**src/rtl/pump_bank_ctrl_pkg.sv**
```systemverilog
// -----------------------------------------------------------------------------
// pump_bank_ctrl_pkg
// Shared definitions for the sump pump bank controller.
//   pump_state_e : controller state encoding (IDLE=0, PUMP=1, SENS_ERR=2)
// -----------------------------------------------------------------------------
package pump_bank_ctrl_pkg;

    typedef enum logic [1:0] {
        ST_IDLE     = 2'd0,
        ST_PUMP     = 2'd1,
        ST_SENS_ERR = 2'd2
    } pump_state_e;

endpackage : pump_bank_ctrl_pkg

```
**src/rtl/pump_bank_ctrl_pick.sv**
```systemverilog
// -----------------------------------------------------------------------------
// pump_pick
// Combinational round-robin selector. Starting at start_idx (inclusive) and
// walking upward modulo N_PUMPS, returns the first index i with mask[i]=1 and
// excl_mask[i]=0.
//   mask      in  N_PUMPS  candidate pumps (typically the healthy ones)
//   start_idx in  IDX_W    first index examined
//   excl_mask in  N_PUMPS  pumps that must not be returned
//   pick_idx  out IDX_W    selected index (0 when nothing qualifies)
//   pick_vld  out 1        a qualifying index was found
// -----------------------------------------------------------------------------
module pump_pick
    import pump_bank_ctrl_pkg::*;
#(
    parameter  int N_PUMPS = 2,
    localparam int IDX_W   = $clog2(N_PUMPS)
) (
    input  logic [N_PUMPS-1:0] mask,
    input  logic [IDX_W-1:0]   start_idx,
    input  logic [N_PUMPS-1:0] excl_mask,
    output logic [IDX_W-1:0]   pick_idx,
    output logic               pick_vld
);

    logic [IDX_W-1:0] pick_idx_s;
    logic             pick_vld_s;
    logic [IDX_W-1:0] cand_s;
    logic             take_s;

    // Scan the ring once from start_idx; the first qualifying index wins.
    always_comb begin
        pick_idx_s = {IDX_W{1'b0}};
        pick_vld_s = 1'b0;
        cand_s     = {IDX_W{1'b0}};
        take_s     = 1'b0;
        for (int k = 0; k < N_PUMPS; k++) begin
            cand_s     = IDX_W'((int'(start_idx) + k) % N_PUMPS);
            take_s     = ~pick_vld_s & mask[cand_s] & ~excl_mask[cand_s];
            pick_idx_s = take_s ? cand_s : pick_idx_s;
            pick_vld_s = pick_vld_s | take_s;
        end
    end

    assign pick_idx = pick_idx_s;
    assign pick_vld = pick_vld_s;

endmodule : pump_pick

```
**src/rtl/pump_bank_ctrl.sv**
```systemverilog
// -----------------------------------------------------------------------------
// pump_bank_ctrl
// Sequential controller for a bank of drain pumps on one sump. The lead pump
// starts on high level, further pumps are staged in while high level persists,
// everything stops on low level once the minimum run time is met, and the lead
// rotates after every completed pump-down. Faulted pumps are skipped.
//   clk        in  1          system clock
//   reset      in  1          synchronous, active-high reset
//   lvl_low    in  1          1 = water at/above low sensor
//   lvl_high   in  1          1 = water at/above high sensor
//   pump_fault in  N_PUMPS    1 = pump i unavailable
//   pump_on    out N_PUMPS    registered run command per pump
//   lead_idx   out IDX_W      current lead pump
//   n_active   out IDX_W+1    number of pumps currently commanded on
//   alarm      out 1          sensor inconsistency / no healthy pump available
// -----------------------------------------------------------------------------
module pump_bank_ctrl
    import pump_bank_ctrl_pkg::*;
#(
    parameter  int N_PUMPS     = 2,
    parameter  int STAGE_DELAY = 16,
    parameter  int MIN_ON      = 8,
    localparam int IDX_W       = $clog2(N_PUMPS)
) (
    input  logic               clk,
    input  logic               reset,
    input  logic               lvl_low,
    input  logic               lvl_high,
    input  logic [N_PUMPS-1:0] pump_fault,
    output logic [N_PUMPS-1:0] pump_on,
    output logic [IDX_W-1:0]   lead_idx,
    output logic [IDX_W:0]     n_active,
    output logic               alarm
);

    localparam int STAGE_W = $clog2(STAGE_DELAY + 1);
    localparam int RUN_W   = $clog2(MIN_ON + 1);

    localparam logic [STAGE_W-1:0] STAGE_LAST = STAGE_W'(STAGE_DELAY - 1);
    localparam logic [RUN_W-1:0]   RUN_LAST   = RUN_W'(MIN_ON - 1);

    pump_state_e        state_r,     state_s;
    logic [N_PUMPS-1:0] pump_on_r,   pump_on_s;
    logic [IDX_W-1:0]   lead_idx_r,  lead_idx_s;
    logic [IDX_W-1:0]   last_add_r,  last_add_s;
    logic [STAGE_W-1:0] stage_cnt_r, stage_cnt_s;
    logic [RUN_W-1:0]   run_cnt_r,   run_cnt_s;
    logic               alarm_r,     alarm_s;
    logic [IDX_W:0]     n_active_r,  n_active_s;

    logic [N_PUMPS-1:0] healthy_s;
    logic [N_PUMPS-1:0] running_ok_s;
    logic               sens_err_s;
    logic [IDX_W-1:0]   lead_pick_s, rot_pick_s, stg_pick_s;
    logic               lead_vld_s,  rot_vld_s,  stg_vld_s;

    function automatic logic [IDX_W-1:0] next_idx(input logic [IDX_W-1:0] idx);
        if (idx == IDX_W'(N_PUMPS - 1)) begin
            return {IDX_W{1'b0}};
        end else begin
            return idx + IDX_W'(1'b1);
        end
    endfunction

    function automatic logic [N_PUMPS-1:0] idx_to_mask(input logic [IDX_W-1:0] idx);
        logic [N_PUMPS-1:0] m;
        m      = {N_PUMPS{1'b0}};
        m[idx] = 1'b1;
        return m;
    endfunction

    assign healthy_s    = ~pump_fault;
    assign running_ok_s = pump_on_r & healthy_s;
    assign sens_err_s   = lvl_high & ~lvl_low;

    // Lead selection and re-pick: first healthy pump from the lead, inclusive.
    pump_pick #(.N_PUMPS(N_PUMPS)) u_pick_lead (
        .mask      (healthy_s),
        .start_idx (lead_idx_r),
        .excl_mask ({N_PUMPS{1'b0}}),
        .pick_idx  (lead_pick_s),
        .pick_vld  (lead_vld_s)
    );

    // Rotation: first healthy pump strictly after the current lead.
    pump_pick #(.N_PUMPS(N_PUMPS)) u_pick_rot (
        .mask      (healthy_s),
        .start_idx (next_idx(lead_idx_r)),
        .excl_mask ({N_PUMPS{1'b0}}),
        .pick_idx  (rot_pick_s),
        .pick_vld  (rot_vld_s)
    );

    // Staging: next healthy, not-yet-running pump after the last one added.
    pump_pick #(.N_PUMPS(N_PUMPS)) u_pick_stage (
        .mask      (healthy_s),
        .start_idx (next_idx(last_add_r)),
        .excl_mask (pump_on_r),
        .pick_idx  (stg_pick_s),
        .pick_vld  (stg_vld_s)
    );

    // Next-state, next-output and timer logic for the controller.
    always_comb begin
        state_s     = state_r;
        pump_on_s   = pump_on_r;
        lead_idx_s  = lead_idx_r;
        last_add_s  = last_add_r;
        stage_cnt_s = stage_cnt_r;
        run_cnt_s   = run_cnt_r;
        alarm_s     = alarm_r;

        case (state_r)
            ST_IDLE: begin
                pump_on_s   = {N_PUMPS{1'b0}};
                stage_cnt_s = {STAGE_W{1'b0}};
                run_cnt_s   = {RUN_W{1'b0}};
                if (sens_err_s) begin
                    state_s = ST_SENS_ERR;
                    alarm_s = 1'b1;
                end else if (lvl_high && lvl_low) begin
                    state_s = ST_PUMP;
                    if (lead_vld_s) begin
                        pump_on_s  = idx_to_mask(lead_pick_s);
                        lead_idx_s = lead_pick_s;
                        last_add_s = lead_pick_s;
                        alarm_s    = 1'b0;
                    end else begin
                        // Demand with every pump faulted: enter PUMP dark and alarm.
                        alarm_s = 1'b1;
                    end
                end else begin
                    state_s = ST_IDLE;
                end
            end

            ST_PUMP: begin
                if (run_cnt_r != {RUN_W{1'b1}}) begin
                    run_cnt_s = run_cnt_r + RUN_W'(1'b1);
                end else begin
                    run_cnt_s = run_cnt_r;
                end

                if (sens_err_s) begin
                    state_s     = ST_SENS_ERR;
                    pump_on_s   = {N_PUMPS{1'b0}};
                    alarm_s     = 1'b1;
                    stage_cnt_s = {STAGE_W{1'b0}};
                    run_cnt_s   = {RUN_W{1'b0}};
                end else if (!lvl_low && (run_cnt_r >= RUN_LAST)) begin
                    // Completed pump-down: stop everything and rotate the lead.
                    state_s     = ST_IDLE;
                    pump_on_s   = {N_PUMPS{1'b0}};
                    stage_cnt_s = {STAGE_W{1'b0}};
                    run_cnt_s   = {RUN_W{1'b0}};
                    if (rot_vld_s) begin
                        lead_idx_s = rot_pick_s;
                    end else begin
                        lead_idx_s = lead_idx_r;
                    end
                end else if (running_ok_s == {N_PUMPS{1'b0}}) begin
                    // Nothing healthy left running: re-pick in the same cycle.
                    stage_cnt_s = {STAGE_W{1'b0}};
                    if (lead_vld_s) begin
                        pump_on_s  = idx_to_mask(lead_pick_s);
                        lead_idx_s = lead_pick_s;
                        last_add_s = lead_pick_s;
                        alarm_s    = 1'b0;
                    end else begin
                        pump_on_s = {N_PUMPS{1'b0}};
                        alarm_s   = 1'b1;
                    end
                end else if (running_ok_s != pump_on_r) begin
                    // A running pump faulted; dropping it takes priority over staging.
                    pump_on_s   = running_ok_s;
                    stage_cnt_s = {STAGE_W{1'b0}};
                end else if (lvl_high && lvl_low) begin
                    if (stage_cnt_r >= STAGE_LAST) begin
                        stage_cnt_s = {STAGE_W{1'b0}};
                        if (stg_vld_s) begin
                            pump_on_s  = pump_on_r | idx_to_mask(stg_pick_s);
                            last_add_s = stg_pick_s;
                        end else begin
                            pump_on_s = pump_on_r;
                        end
                    end else begin
                        stage_cnt_s = stage_cnt_r + STAGE_W'(1'b1);
                    end
                end else begin
                    // High level gone, or waiting out the minimum run time.
                    stage_cnt_s = {STAGE_W{1'b0}};
                end
            end

            ST_SENS_ERR: begin
                pump_on_s   = {N_PUMPS{1'b0}};
                stage_cnt_s = {STAGE_W{1'b0}};
                run_cnt_s   = {RUN_W{1'b0}};
                if (sens_err_s) begin
                    state_s = ST_SENS_ERR;
                    alarm_s = 1'b1;
                end else begin
                    state_s = ST_IDLE;
                    alarm_s = 1'b0;
                end
            end

            default: begin
                state_s     = ST_IDLE;
                pump_on_s   = {N_PUMPS{1'b0}};
                stage_cnt_s = {STAGE_W{1'b0}};
                run_cnt_s   = {RUN_W{1'b0}};
                alarm_s     = 1'b1;
            end
        endcase
    end

    // Population count of the next run command, registered alongside it.
    always_comb begin
        n_active_s = {(IDX_W+1){1'b0}};
        for (int i = 0; i < N_PUMPS; i++) begin
            n_active_s = n_active_s + {{IDX_W{1'b0}}, pump_on_s[i]};
        end
    end

    // State, outputs and timers, with synchronous reset.
    always_ff @(posedge clk) begin
        if (reset) begin
            state_r     <= ST_IDLE;
            pump_on_r   <= {N_PUMPS{1'b0}};
            lead_idx_r  <= {IDX_W{1'b0}};
            last_add_r  <= {IDX_W{1'b0}};
            stage_cnt_r <= {STAGE_W{1'b0}};
            run_cnt_r   <= {RUN_W{1'b0}};
            alarm_r     <= 1'b0;
            n_active_r  <= {(IDX_W+1){1'b0}};
        end else begin
            state_r     <= state_s;
            pump_on_r   <= pump_on_s;
            lead_idx_r  <= lead_idx_s;
            last_add_r  <= last_add_s;
            stage_cnt_r <= stage_cnt_s;
            run_cnt_r   <= run_cnt_s;
            alarm_r     <= alarm_s;
            n_active_r  <= n_active_s;
        end
    end

    assign pump_on  = pump_on_r;
    assign lead_idx = lead_idx_r;
    assign n_active = n_active_r;
    assign alarm    = alarm_r;

endmodule : pump_bank_ctrl

```
**config.mk**
```make
export PLATFORM = ihp-sg13g2
export DESIGN_NAME = pump_bank_ctrl
export DESIGN_NICKNAME = d
export VERILOG_FILES = /design/src/rtl/pump_bank_ctrl_pkg.sv /design/src/rtl/pump_bank_ctrl_pick.sv /design/src/rtl/pump_bank_ctrl.sv
export SDC_FILE = /design/constraint.sdc
export NUM_CORES = 1
export LEC_CHECK = 0
export ABC_AREA = 1
export ABC_CLOCK_PERIOD_IN_PS = 900
export BUFFER_PORTS_ARGS = -buffer_cell sg13g2_buf_4
export CORE_AREA = 18 18 81 84
export CTS_BUF_LIST = sg13g2_buf_8
export CTS_CLUSTER_SIZE = 6
export DETAILED_ROUTE_END_ITERATION = 10
export DIE_AREA = 0 0 99 102
export PLACE_DENSITY_LB_ADDON = 0.05
export REMOVE_ABC_BUFFERS = 1
export SYNTH_ARGS = -nofsm -noshare
export SYNTH_HDL_FRONTEND = slang
export SYNTH_SLANG_ARGS = --single-unit
```
**constraint.sdc**
```tcl
create_clock -name clk -period 0.9 [get_ports clk]
set_input_delay 0.045 -clock clk [delete_from_list [all_inputs] [get_ports clk]]
set_output_delay 0.045 -clock clk [all_outputs]
set_load 0.005 [all_outputs]
```
==> results.json, run 1 <==
{
  "layout_setup_ws_ns": -0.09079,
  "design.portCount": 12,
  "synth_area_leaders": "dfrbpq_1, nand2_1, nor2_1",
  "gp_congestion": 0.4508,
  "slew_headroom_pct": 94.62,
  "initial_core_util_pct": 42.13,
  "ff2ff_setup_slack_ns": -0.09,
  "drv_fanout": 0,
  "cts_root_buf": "buf_8",
  "max_freq_ghz": 1.009,
  "std_cell_rows": 17,
  "cts.path.max_buffers": 2,
  "antenna_found_initial": 0,
  "path_class": "reg2reg",
  "grt_pass1_vias": 986,
  "fp.dieArea_um2": 10100,
  "report.final.setup_viol": 12,
  "synthXorXnorAreaFrac_pct": 0.8593,
  "syn_to_final_growth_pct": 52.31,
  "clk_latency_ns": 0.14,
  "nets": 207,
  "worst_pin_slew_ns": 0.1349,
  "synth_compound_area_share_pct": 9.667,
  "outcome": "finished with violations",
  "core_area_um2": 4010,
  "cts_buffers": 5,
  "fin_crit_ns": 0.9908,
  "drive_above_1_share_pct": 30.69,
  "synth_common_cells": "nand2_1, inv_1, nor2_1",
  "hold_violations": 0,
  "arrival_ns": 1.01,
  "track_usage_pct": 4.892,
  "path_max_fanout": 2,
  "avgSynthCellArea_um2": 13.30,
  "grt_pass1_wl_mm": 5.356,
  "yosys_most_used_dff": "dfrbpq_1",
  "vias_per_cell": 4.559,
  "grt.overflow.total": 0,
  "totalNegativeSetupSlack_ns": -0.4359,
  "hp-class": "in2reg",
  "synth.area.mux_share_pct": 0,
  "drt_iter0_markers": 42,
  "end_kind": "flip-flop",
  "tap_cells": 0,
  "clkTransAtPathRegs_ns": 0.03,
  "port_buffers": 11,
  "dp_cells": 185,
  "violations": "negative setup slack",
  "synth.most_common_cell": "nand2_1",
  "syn_area_um2": 1689,
  "rr_endpoint": "n_active[0]",
  "die_w_um": 99,
  "diodes": 0,
  "yosys.area.top_type": "dfrbpq_1",
  "wire_per_inst_um": 15.53,
  "grt_max_degree": 7,
  "power_density_nw_per_um2": 714.2,
  "rr_startpoint": "pump_on[1]",
  "synth_seq_cells": 17,
  "die_h_um": 102,
  "ys_types": 18,
  "antenna_left": 0,
  "skew_ns": 0.001690,
  "cts_hold_buffers": 0,
  "start_kind": "flip-flop",
  "pre_cts_ws_ns": -0.1060,
  "netlist.area_leader.share_pct": 49.30,
  "grt.busiest_layer": "Metal2",
  "yosys_warnings": 1,
  "final_cells": 202,
  "slew_viol_final": 0,
  "cts_max_level": 2,
  "dp_hpwl_mm": 2.327,
  "cts_tree": "done",
  "use_metal2_pct": 13.35,
  "post-route-period-util_pct": 110.1,
  "synth_cells": 127,
  "maxCapViolCount": 0,
  "drc": 0,
  "metal3_usage_pct": 6.875,
  "cts.sinks": 17,
  "synth_simple_gate_area_share_pct": 32.12,
  "via_count": 921,
  "final_core_util_pct": 64.16,
  "vdd_drop_max_v": 0.007185,
  "rsz0062_at_grt": "yes",
  "yosysSeqAreaShare_pct": 49.30,
  "required_ns": 0.92,
  "synth_comb_area_leader": "simple AND/OR/NAND/NOR gates",
  "wl_mm": 3.138,
  "p_leak_nw": 101.6,
  "holdPathEnd": "pump_on[1]",
  "hold_depth": 2,
  "drt_first_pass_iters": 4,
  "reg2reg_depth": 12,
  "use_metal4_pct": 0,
  "worstHoldStart": "reset"
}
[report_power, final]
group          internal [mW]  switching (mW)
Combinational         0.0685          0.0832
Clock                  0.418           0.210
Sequential              1.05         0.00841
Total                   1.54           0.302
[per-layer routing]
layer / vias up / share of wire [%] / wire length, um
Metal5: - / 0 / 0
Metal4: 0 / 1.4 / 44
Metal3: 9 / 34 / 1052
Metal2: 366 / 65 / 2041
Metal1: 546 / - / -
[kinds of logic (layout without fill, tap and decap cells)]
logic type      count (synthesis)  after routing
compound gates                 18             18
flops                          17             17
simple gates                   67             67
xor+xnor                        1              1
buf+inv                        22             81
other cells                     2             18
[area by class of cell]
class                           count  area (um^2)
Clock buffer                        5        117.9
Clock inverter                      3        16.33
Fill cell                         229         1437
Inverter                           21        123.4
Multi-Input combinational cell     86        861.8
Sequential cell                    17        840.1
Tie cell                           18        130.6
Timing Repair Buffer               52        482.6
[sequential cells by signal, indices dropped and copies added, names as in the netlist]
| register | cells |
|---|---|
| stage_cnt_r | 5 |
| state_r | 2 |
| pump_on | 2 |
| n_active | 2 |
| lead_idx | 1 |
| alarm | 1 |
| run_cnt_r | 4 |
[worst max-delay path: stages, from the launching register on]
cell and delay [ns]:
dfrbpq_2 0.18, inv_2 0.03, nor2_2 0.06, buf_1 0.08, inv_2 0.03, nor2_2 0.05
nand3_1 0.13, nand2_1 0.09, nand2_2 0.06, nand2_2 0.04, nand2_2 0.06, nand2_2 0.03
nor2b_1 0.03
[worst max path at each step]
stage	start	to	cells after the start
2_1_floorplan	run_cnt_r[0]	lead_idx	7
4_1_cts	run_cnt_r[1]	n_active[0]	10
3_3_place_gp	run_cnt_r[2]	n_active[0]	10
5_1_grt	run_cnt_r[2]	lead_idx	9
6_report	pump_on[1]	n_active[0]	12
3_5_place_dp	run_cnt_r[2]	n_active[0]	10
[stage by stage]
step | hold slack (ns) | power (mW) | cell area (um^2)
finish | 0.06342 | 1.838 | 2573
global route | 0.06420 | 1.905 | 2573
CTS | 0.05336 | 1.834 | 2462
detailed placement | 0.2024 | 1.190 | 2197
global placement | 0.2015 | 1.187 | 2197
floorplan | 0.09772 | 1.126 | 1798
[cells in the final DEF, fill, tap and decap left out, types with 2 or more instances in the layout]
cell type and n:
nor2_2 10, buf_8 6, nand2_2 13, nor2_1 11, nand3_1 6, o21ai_1 4
nor3_1 2, dfrbpq_1 13, inv_1 19, inv_2 5, a21oi_1 10, tiehi 17
nand2b_1 2, buf_4 12, a21oi_2 4, nor3_2 5, dfrbpq_2 4, nand2_1 13
nor2b_1 2, buf_1 38
[timing repair]
item / in CTS / in global routing
pin swaps: 11 / 14
setup buffers: 6 / 3
gates resized for setup: 23 / 20
endpoints found under the hold margin: 0 / 0
gates cloned: 0 / 0
setup endpoints to repair: 14 / 14
Power figures use the tool's default switching activity.
==> run 2: changes to the inputs <==
--- a/config.mk
+++ b/config.mk
@@ -8,11 +8,11 @@
 export ABC_AREA = 1
 export ABC_CLOCK_PERIOD_IN_PS = 900
 export BUFFER_PORTS_ARGS = -buffer_cell sg13g2_buf_4
-export CORE_AREA = 18 18 81 84
+export CORE_AREA = 18 18 89 92
 export CTS_BUF_LIST = sg13g2_buf_8
 export CTS_CLUSTER_SIZE = 6
 export DETAILED_ROUTE_END_ITERATION = 10
-export DIE_AREA = 0 0 99 102
+export DIE_AREA = 0 0 107 110
 export PLACE_DENSITY_LB_ADDON = 0.05
 export REMOVE_ABC_BUFFERS = 1
 export SYNTH_ARGS = -nofsm -noshare
==> results.json, run 2 (synthesized netlist as in run 1, its figures left out) <==
{
  "cpMostUsedCell": "nand2_2",
  "drv_fanout": 0,
  "report.final.setup_viol": 8,
  "start_kind": "flip-flop",
  "design.portCount": 12,
  "slowest_delay_ns": 0.19,
  "fp.dieArea_um2": 11770,
  "grt_max_degree": 8,
  "violations": "negative setup slack",
  "seq_area_um2": 834.6,
  "cts_tree": "done",
  "worst_pin_slew_ns": 0.1943,
  "slew_viol_final": 0,
  "slew_headroom_pct": 92.25,
  "drt_first_pass_iters": 4,
  "grt.overflow.total": 0,
  "drive_above_1_share_pct": 26.79,
  "final_cells": 209,
  "drc": 0,
  "die_w_um": 107,
  "final_common_cell": "buf_1",
  "reg.largest.list": "stage_cnt_r x5, run_cnt_r x4",
  "largest_register_ffs": 5,
  "vias_per_cell": 4.522,
  "vdd_drop_max_v": 0.02617,
  "outcome": "finished with violations",
  "antenna_left": 0,
  "antenna_found_initial": 0,
  "maxCapViolCount": 0,
  "syn_to_final_growth_pct": 52.74,
  "track_usage_pct": 4.255,
  "power_density_nw_per_um2": 710.1,
  "layout_common_cells": "buf_1, inv_1, tiehi",
  "die_h_um": 110,
  "top_register": "stage_cnt_r",
  "slowest_stage": "dfrbpq_1",
  "std_cell_rows": 19,
  "multi_input_area_um2": 829.2,
  "clkTransAtPathRegs_ns": 0.02,
  "dp_hpwl_mm": 2.443,
  "cts_hold_buffers": 0,
  "gp_congestion": 0.4538,
  "max_freq_ghz": 0.9997,
  "cts_max_level": 2,
  "p_leak_nw": 162.9,
  "use_metal2_pct": 11.64,
  "grt_pass1_vias": 958,
  "path_cells": "nand2_2, nor2b_2, nand2_1, nand2_2, nand3_1, nand2_2, nand2_2, nand2_2, nand2_2, nand2_1, nor2b_1",
  "metal3_usage_pct": 5.933,
  "initial_core_util_pct": 33.33,
  "crit_family": "simple AND/OR/NAND/NOR gates",
  "cts.path.max_buffers": 2,
  "hp-class": "in2reg",
  "grt.busiest_layer": "Metal2",
  "tap_cells": 0,
  "drt_iter0_markers": 45,
  "rsz0062_at_grt": "yes",
  "layout_setup_ws_ns": -0.1003,
  "use_metal4_pct": 0,
  "arrival_ns": 1.02,
  "wire_per_inst_um": 15.78,
  "fin_crit_ns": 1.000,
  "post-route-period-util_pct": 111.1,
  "path_buf_inv": 0,
  "diodes": 0,
  "grt_pass1_wl_mm": 5.320,
  "clk_latency_ns": 0.14,
  "via_count": 945,
  "nFillCells": 334,
  "cts_root_buf": "buf_8",
  "required_ns": 0.92,
  "path_class": "reg2reg",
  "end_kind": "flip-flop",
  "path_max_fanout": 3,
  "cts.sinks": 17,
  "dp_cells": 186,
  "skew_ns": 0.001385,
  "core_area_um2": 5068,
  "wl_mm": 3.297,
  "p_total_mw": 1.832,
  "nets": 214,
  "totalNegativeSetupSlack_ns": -0.3496,
  "cts_buffers": 5,
  "port_buffers": 11,
  "hold_violations": 0
}
-- run 2: cell count changes in the layout (fill, tap and decap cells not counted), sizes merged --
cell  change
buf       +7
-- run 2: cell type report --
type                            count  area share (%)
Clock buffer                        5           4.571
Clock inverter                      3          0.6329
Inverter                           21           4.782
Timing Repair Buffer               59           20.46
Multi-Input combinational cell     86           32.14
Sequential cell                    17           32.35
Tie cell                           18           5.063
-- run 2: final timing paths --
| check | startpoint | end | slack (ns) | cells past startpoint |
|---|---|---|---|---|
| worst max register to register | stage_cnt_r[1] | n_active[0] | -0.10 | 11 |
| worst min register to register | stage_cnt_r[3] | stage_cnt_r[3] | 0.31 | 2 |
| worst min-delay path | reset | n_active[0] | 0.12 | 4 |
| worst max-delay path | stage_cnt_r[1] | n_active[0] | -0.10 | 11 |
-- run 2: layer usage --
| layer | routed length, um | share of wire [%] |
|---|---|---|
| Metal5 | 0 | 0 |
| Metal4 | 77 | 2.3 |
| Metal3 | 1071 | 32 |
| Metal2 | 2148 | 65 |
-- run 2: through the flow --
stage               area, um^2  setup WS (ns)  hold slack (ns)  util (%)
detailed placement        2205        -0.1256           0.2619     43.50
global route              2580        -0.1897           0.1295     50.91
CTS                       2473       -0.09849           0.1132     48.80
floorplan                 1798       -0.02180          0.09772         -
finish                    2580        -0.1003           0.1186     50.91
global placement          2205       -0.09711           0.2639     43.50
-- run 2: worst register-to-register path, stage by stage, from the launching register on --
cell      delay [ns]
dfrbpq_1        0.19
nand2_2         0.07
nor2b_2         0.06
nand2_1         0.07
nand2_2         0.05
nand3_1         0.15
nand2_2         0.08
nand2_2         0.05
nand2_2         0.04
nand2_2         0.06
nand2_1         0.04
nor2b_1         0.03
-- run 2: what timing repair did --
item,CTS,global route
setup buffers,10,6
endpoints found under the setup margin,14,14
pin swaps,9,13
gates resized for setup,18,17
-- run 2: where the power goes --
| part | internal, mW | switching [mW] | total, mW |
|---|---|---|---|
| Clock | 0.418 | 0.208 | 0.626 |
| Combinational | 0.0689 | 0.0818 | 0.151 |
| Sequential | 1.05 | 0.00745 | 1.06 |
==> run 3: changes to the inputs <==
--- a/config.mk
+++ b/config.mk
@@ -13,6 +13,7 @@
 export CTS_CLUSTER_SIZE = 6
 export DETAILED_ROUTE_END_ITERATION = 10
 export DIE_AREA = 0 0 107 110
+export MAX_ROUTING_LAYER = Metal4
 export PLACE_DENSITY_LB_ADDON = 0.05
 export REMOVE_ABC_BUFFERS = 1
 export SYNTH_ARGS = -nofsm -noshare
==> results.json, run 3 (synthesized netlist as in run 1, its figures left out) <==
{
  "outcome": "finished with violations",
  "violations": "negative setup slack",
  "grt_max_degree": 8,
  "slew_headroom_pct": 92.24,
  "worst_pin_slew_ns": 0.1945,
  "std_cell_rows": 19,
  "grt.overflow.total": 0,
  "die_h_um": 110,
  "ff2ff_setup_slack_ns": -0.10,
  "switching_share_pct": 16.20,
  "largest_register_ffs": 5,
  "rsz0062_at_grt": "yes",
  "final_common_cell": "buf_1",
  "reg2reg_depth": 11,
  "p_int_mw": 1.535,
  "final_cells": 209,
  "layout_setup_ws_ns": -0.1012,
  "sequentialPowerShare_pct": 57.6,
  "required_ns": 0.92,
  "rr_endpoint": "n_active[0]",
  "p_leak_nw": 162.9,
  "start_kind": "flip-flop",
  "core_area_um2": 5068,
  "fin_crit_ns": 1.001,
  "drt_first_pass_iters": 4,
  "path_max_fanout": 3,
  "die_w_um": 107,
  "holdWs_ns": 0.1194,
  "grt_pass1_vias": 965,
  "nets": 214,
  "dp_cells": 186,
  "path_class": "reg2reg",
  "top_register": "stage_cnt_r",
  "antenna_left": 0,
  "crit_family": "simple AND/OR/NAND/NOR gates",
  "via_count": 938,
  "cts_buffers": 5,
  "wl_mm": 3.302,
  "fp.dieArea_um2": 11770,
  "p_sw_mw": 0.2967,
  "max_freq_ghz": 0.9988,
  "clkTransAtPathRegs_ns": 0.02,
  "drv_fanout": 0,
  "slowest_delay_ns": 0.19,
  "worstHoldStart": "reset",
  "hold_violations": 0,
  "port_buffers": 11,
  "hp-class": "in2reg",
  "cts_tree": "done",
  "vdd_drop_max_v": 0.02620,
  "slowest_stage": "dfrbpq_1",
  "nFillCells": 334,
  "cpMostUsedCell": "nand2_2",
  "p_total_mw": 1.832,
  "totalNegativeSetupSlack_ns": -0.3512,
  "arrival_ns": 1.03,
  "path_buf_inv": 0,
  "maxCapViolCount": 0,
  "gp_congestion": 0.5577,
  "drc": 0,
  "track_usage_pct": 5.864,
  "final_core_util_pct": 50.91,
  "power_frac_comb_pct": 8.2,
  "cts.sinks": 17,
  "syn_to_final_growth_pct": 52.74,
  "grt_pass1_wl_mm": 5.328,
  "holdPathEnd": "n_active[0]",
  "clkPwrFrac_pct": 34.2,
  "wire_per_inst_um": 15.80,
  "tap_cells": 0,
  "antenna_found_initial": 0,
  "skew_ns": 0.001444,
  "reg.largest.list": "stage_cnt_r x5, run_cnt_r x4",
  "drive_above_1_share_pct": 26.79,
  "drt_iter0_markers": 40,
  "design.portCount": 12,
  "slew_viol_final": 0,
  "cts_max_level": 2,
  "clk_latency_ns": 0.14,
  "power_density_nw_per_um2": 710.0,
  "diodes": 0,
  "dp_hpwl_mm": 2.443,
  "layout_common_cells": "buf_1, inv_1, tiehi",
  "end_kind": "flip-flop",
  "post-route-period-util_pct": 111.2,
  "rr_startpoint": "stage_cnt_r[1]",
  "cts.path.max_buffers": 2,
  "cts_root_buf": "buf_8",
  "initial_core_util_pct": 33.33,
  "report.final.setup_viol": 9,
  "path_cells": "nand2_2, nor2b_2, nand2_1, nand2_2, nand3_1, nand2_2, nand2_2, nand2_2, nand2_2, nand2_1, nor2b_1",
  "vias_per_cell": 4.488,
  "hold_depth": 4
}
run 3: layer usage:
layer   routed length [um]  track usage, %  vias to the layer above
Metal5                   0               -                        -
Metal4                  85               0                        0
Metal3                1064           5.933                       18
Metal2                2151           11.64                      366
Metal1                   -               -                      554
run 3: worst max-delay path by stage:
stage	startpoint	to	slack, ns	depth (start not counted)
2_1_floorplan	run_cnt_r[0]	lead_idx	-0.02	7
3_3_place_gp	run_cnt_r[1]	n_active[0]	-0.1	10
3_5_place_dp	run_cnt_r[2]	n_active[0]	-0.13	10
4_1_cts	stage_cnt_r[1]	n_active[0]	-0.1	9
5_1_grt	stage_cnt_r[1]	n_active[0]	-0.19	11
6_report	stage_cnt_r[1]	n_active[0]	-0.10	11
run 3: final cells by class:
| type | instances | area [um^2] | share of cell area [%] |
|---|---|---|---|
| inverter | 21 | 123.4 | 4.782 |
| clock inverter | 3 | 16.33 | 0.6329 |
| multi-input combinational | 86 | 829.2 | 32.14 |
| timing repair buffer | 59 | 528.0 | 20.46 |
| clock buffer | 5 | 117.9 | 4.571 |
| sequential | 17 | 834.6 | 32.35 |
| tie | 18 | 130.6 | 5.063 |
run 3: timing repair:
item | 4_1_cts | 5_1_grt
endpoints found under the hold margin | 0 | 0
pin swaps | 9 | 13
endpoints found under the setup margin | 14 | 14
hold buffers | 0 | 0
resized for setup | 18 | 17
setup buffers | 10 | 6
run 3: stage by stage:
stage | instance area, um^2 | worst slack [ns]
after floorplan | 1798 | -0.02180
after global placement | 2205 | -0.09711
after detailed placement | 2205 | -0.1256
after CTS | 2473 | -0.09849
after global routing | 2580 | -0.1897
final | 2580 | -0.1012
run 3: worst min-delay path: cells and delay by family:
kind | cells | cell delay (ns)
simple gates | 2 | 0.07
buf+inv | 2 | 0.11
run 3: power by group through the flow:
stage	Sequential (mW)	Clock, mW	Combinational [mW]
finish	1.06	0.626	0.151
CTS	1.05	0.644	0.140
global route	1.06	0.682	0.171
floorplan	1.06	0	0.0634
global placement	1.06	0	0.130
detailed placement	1.06	0	0.130
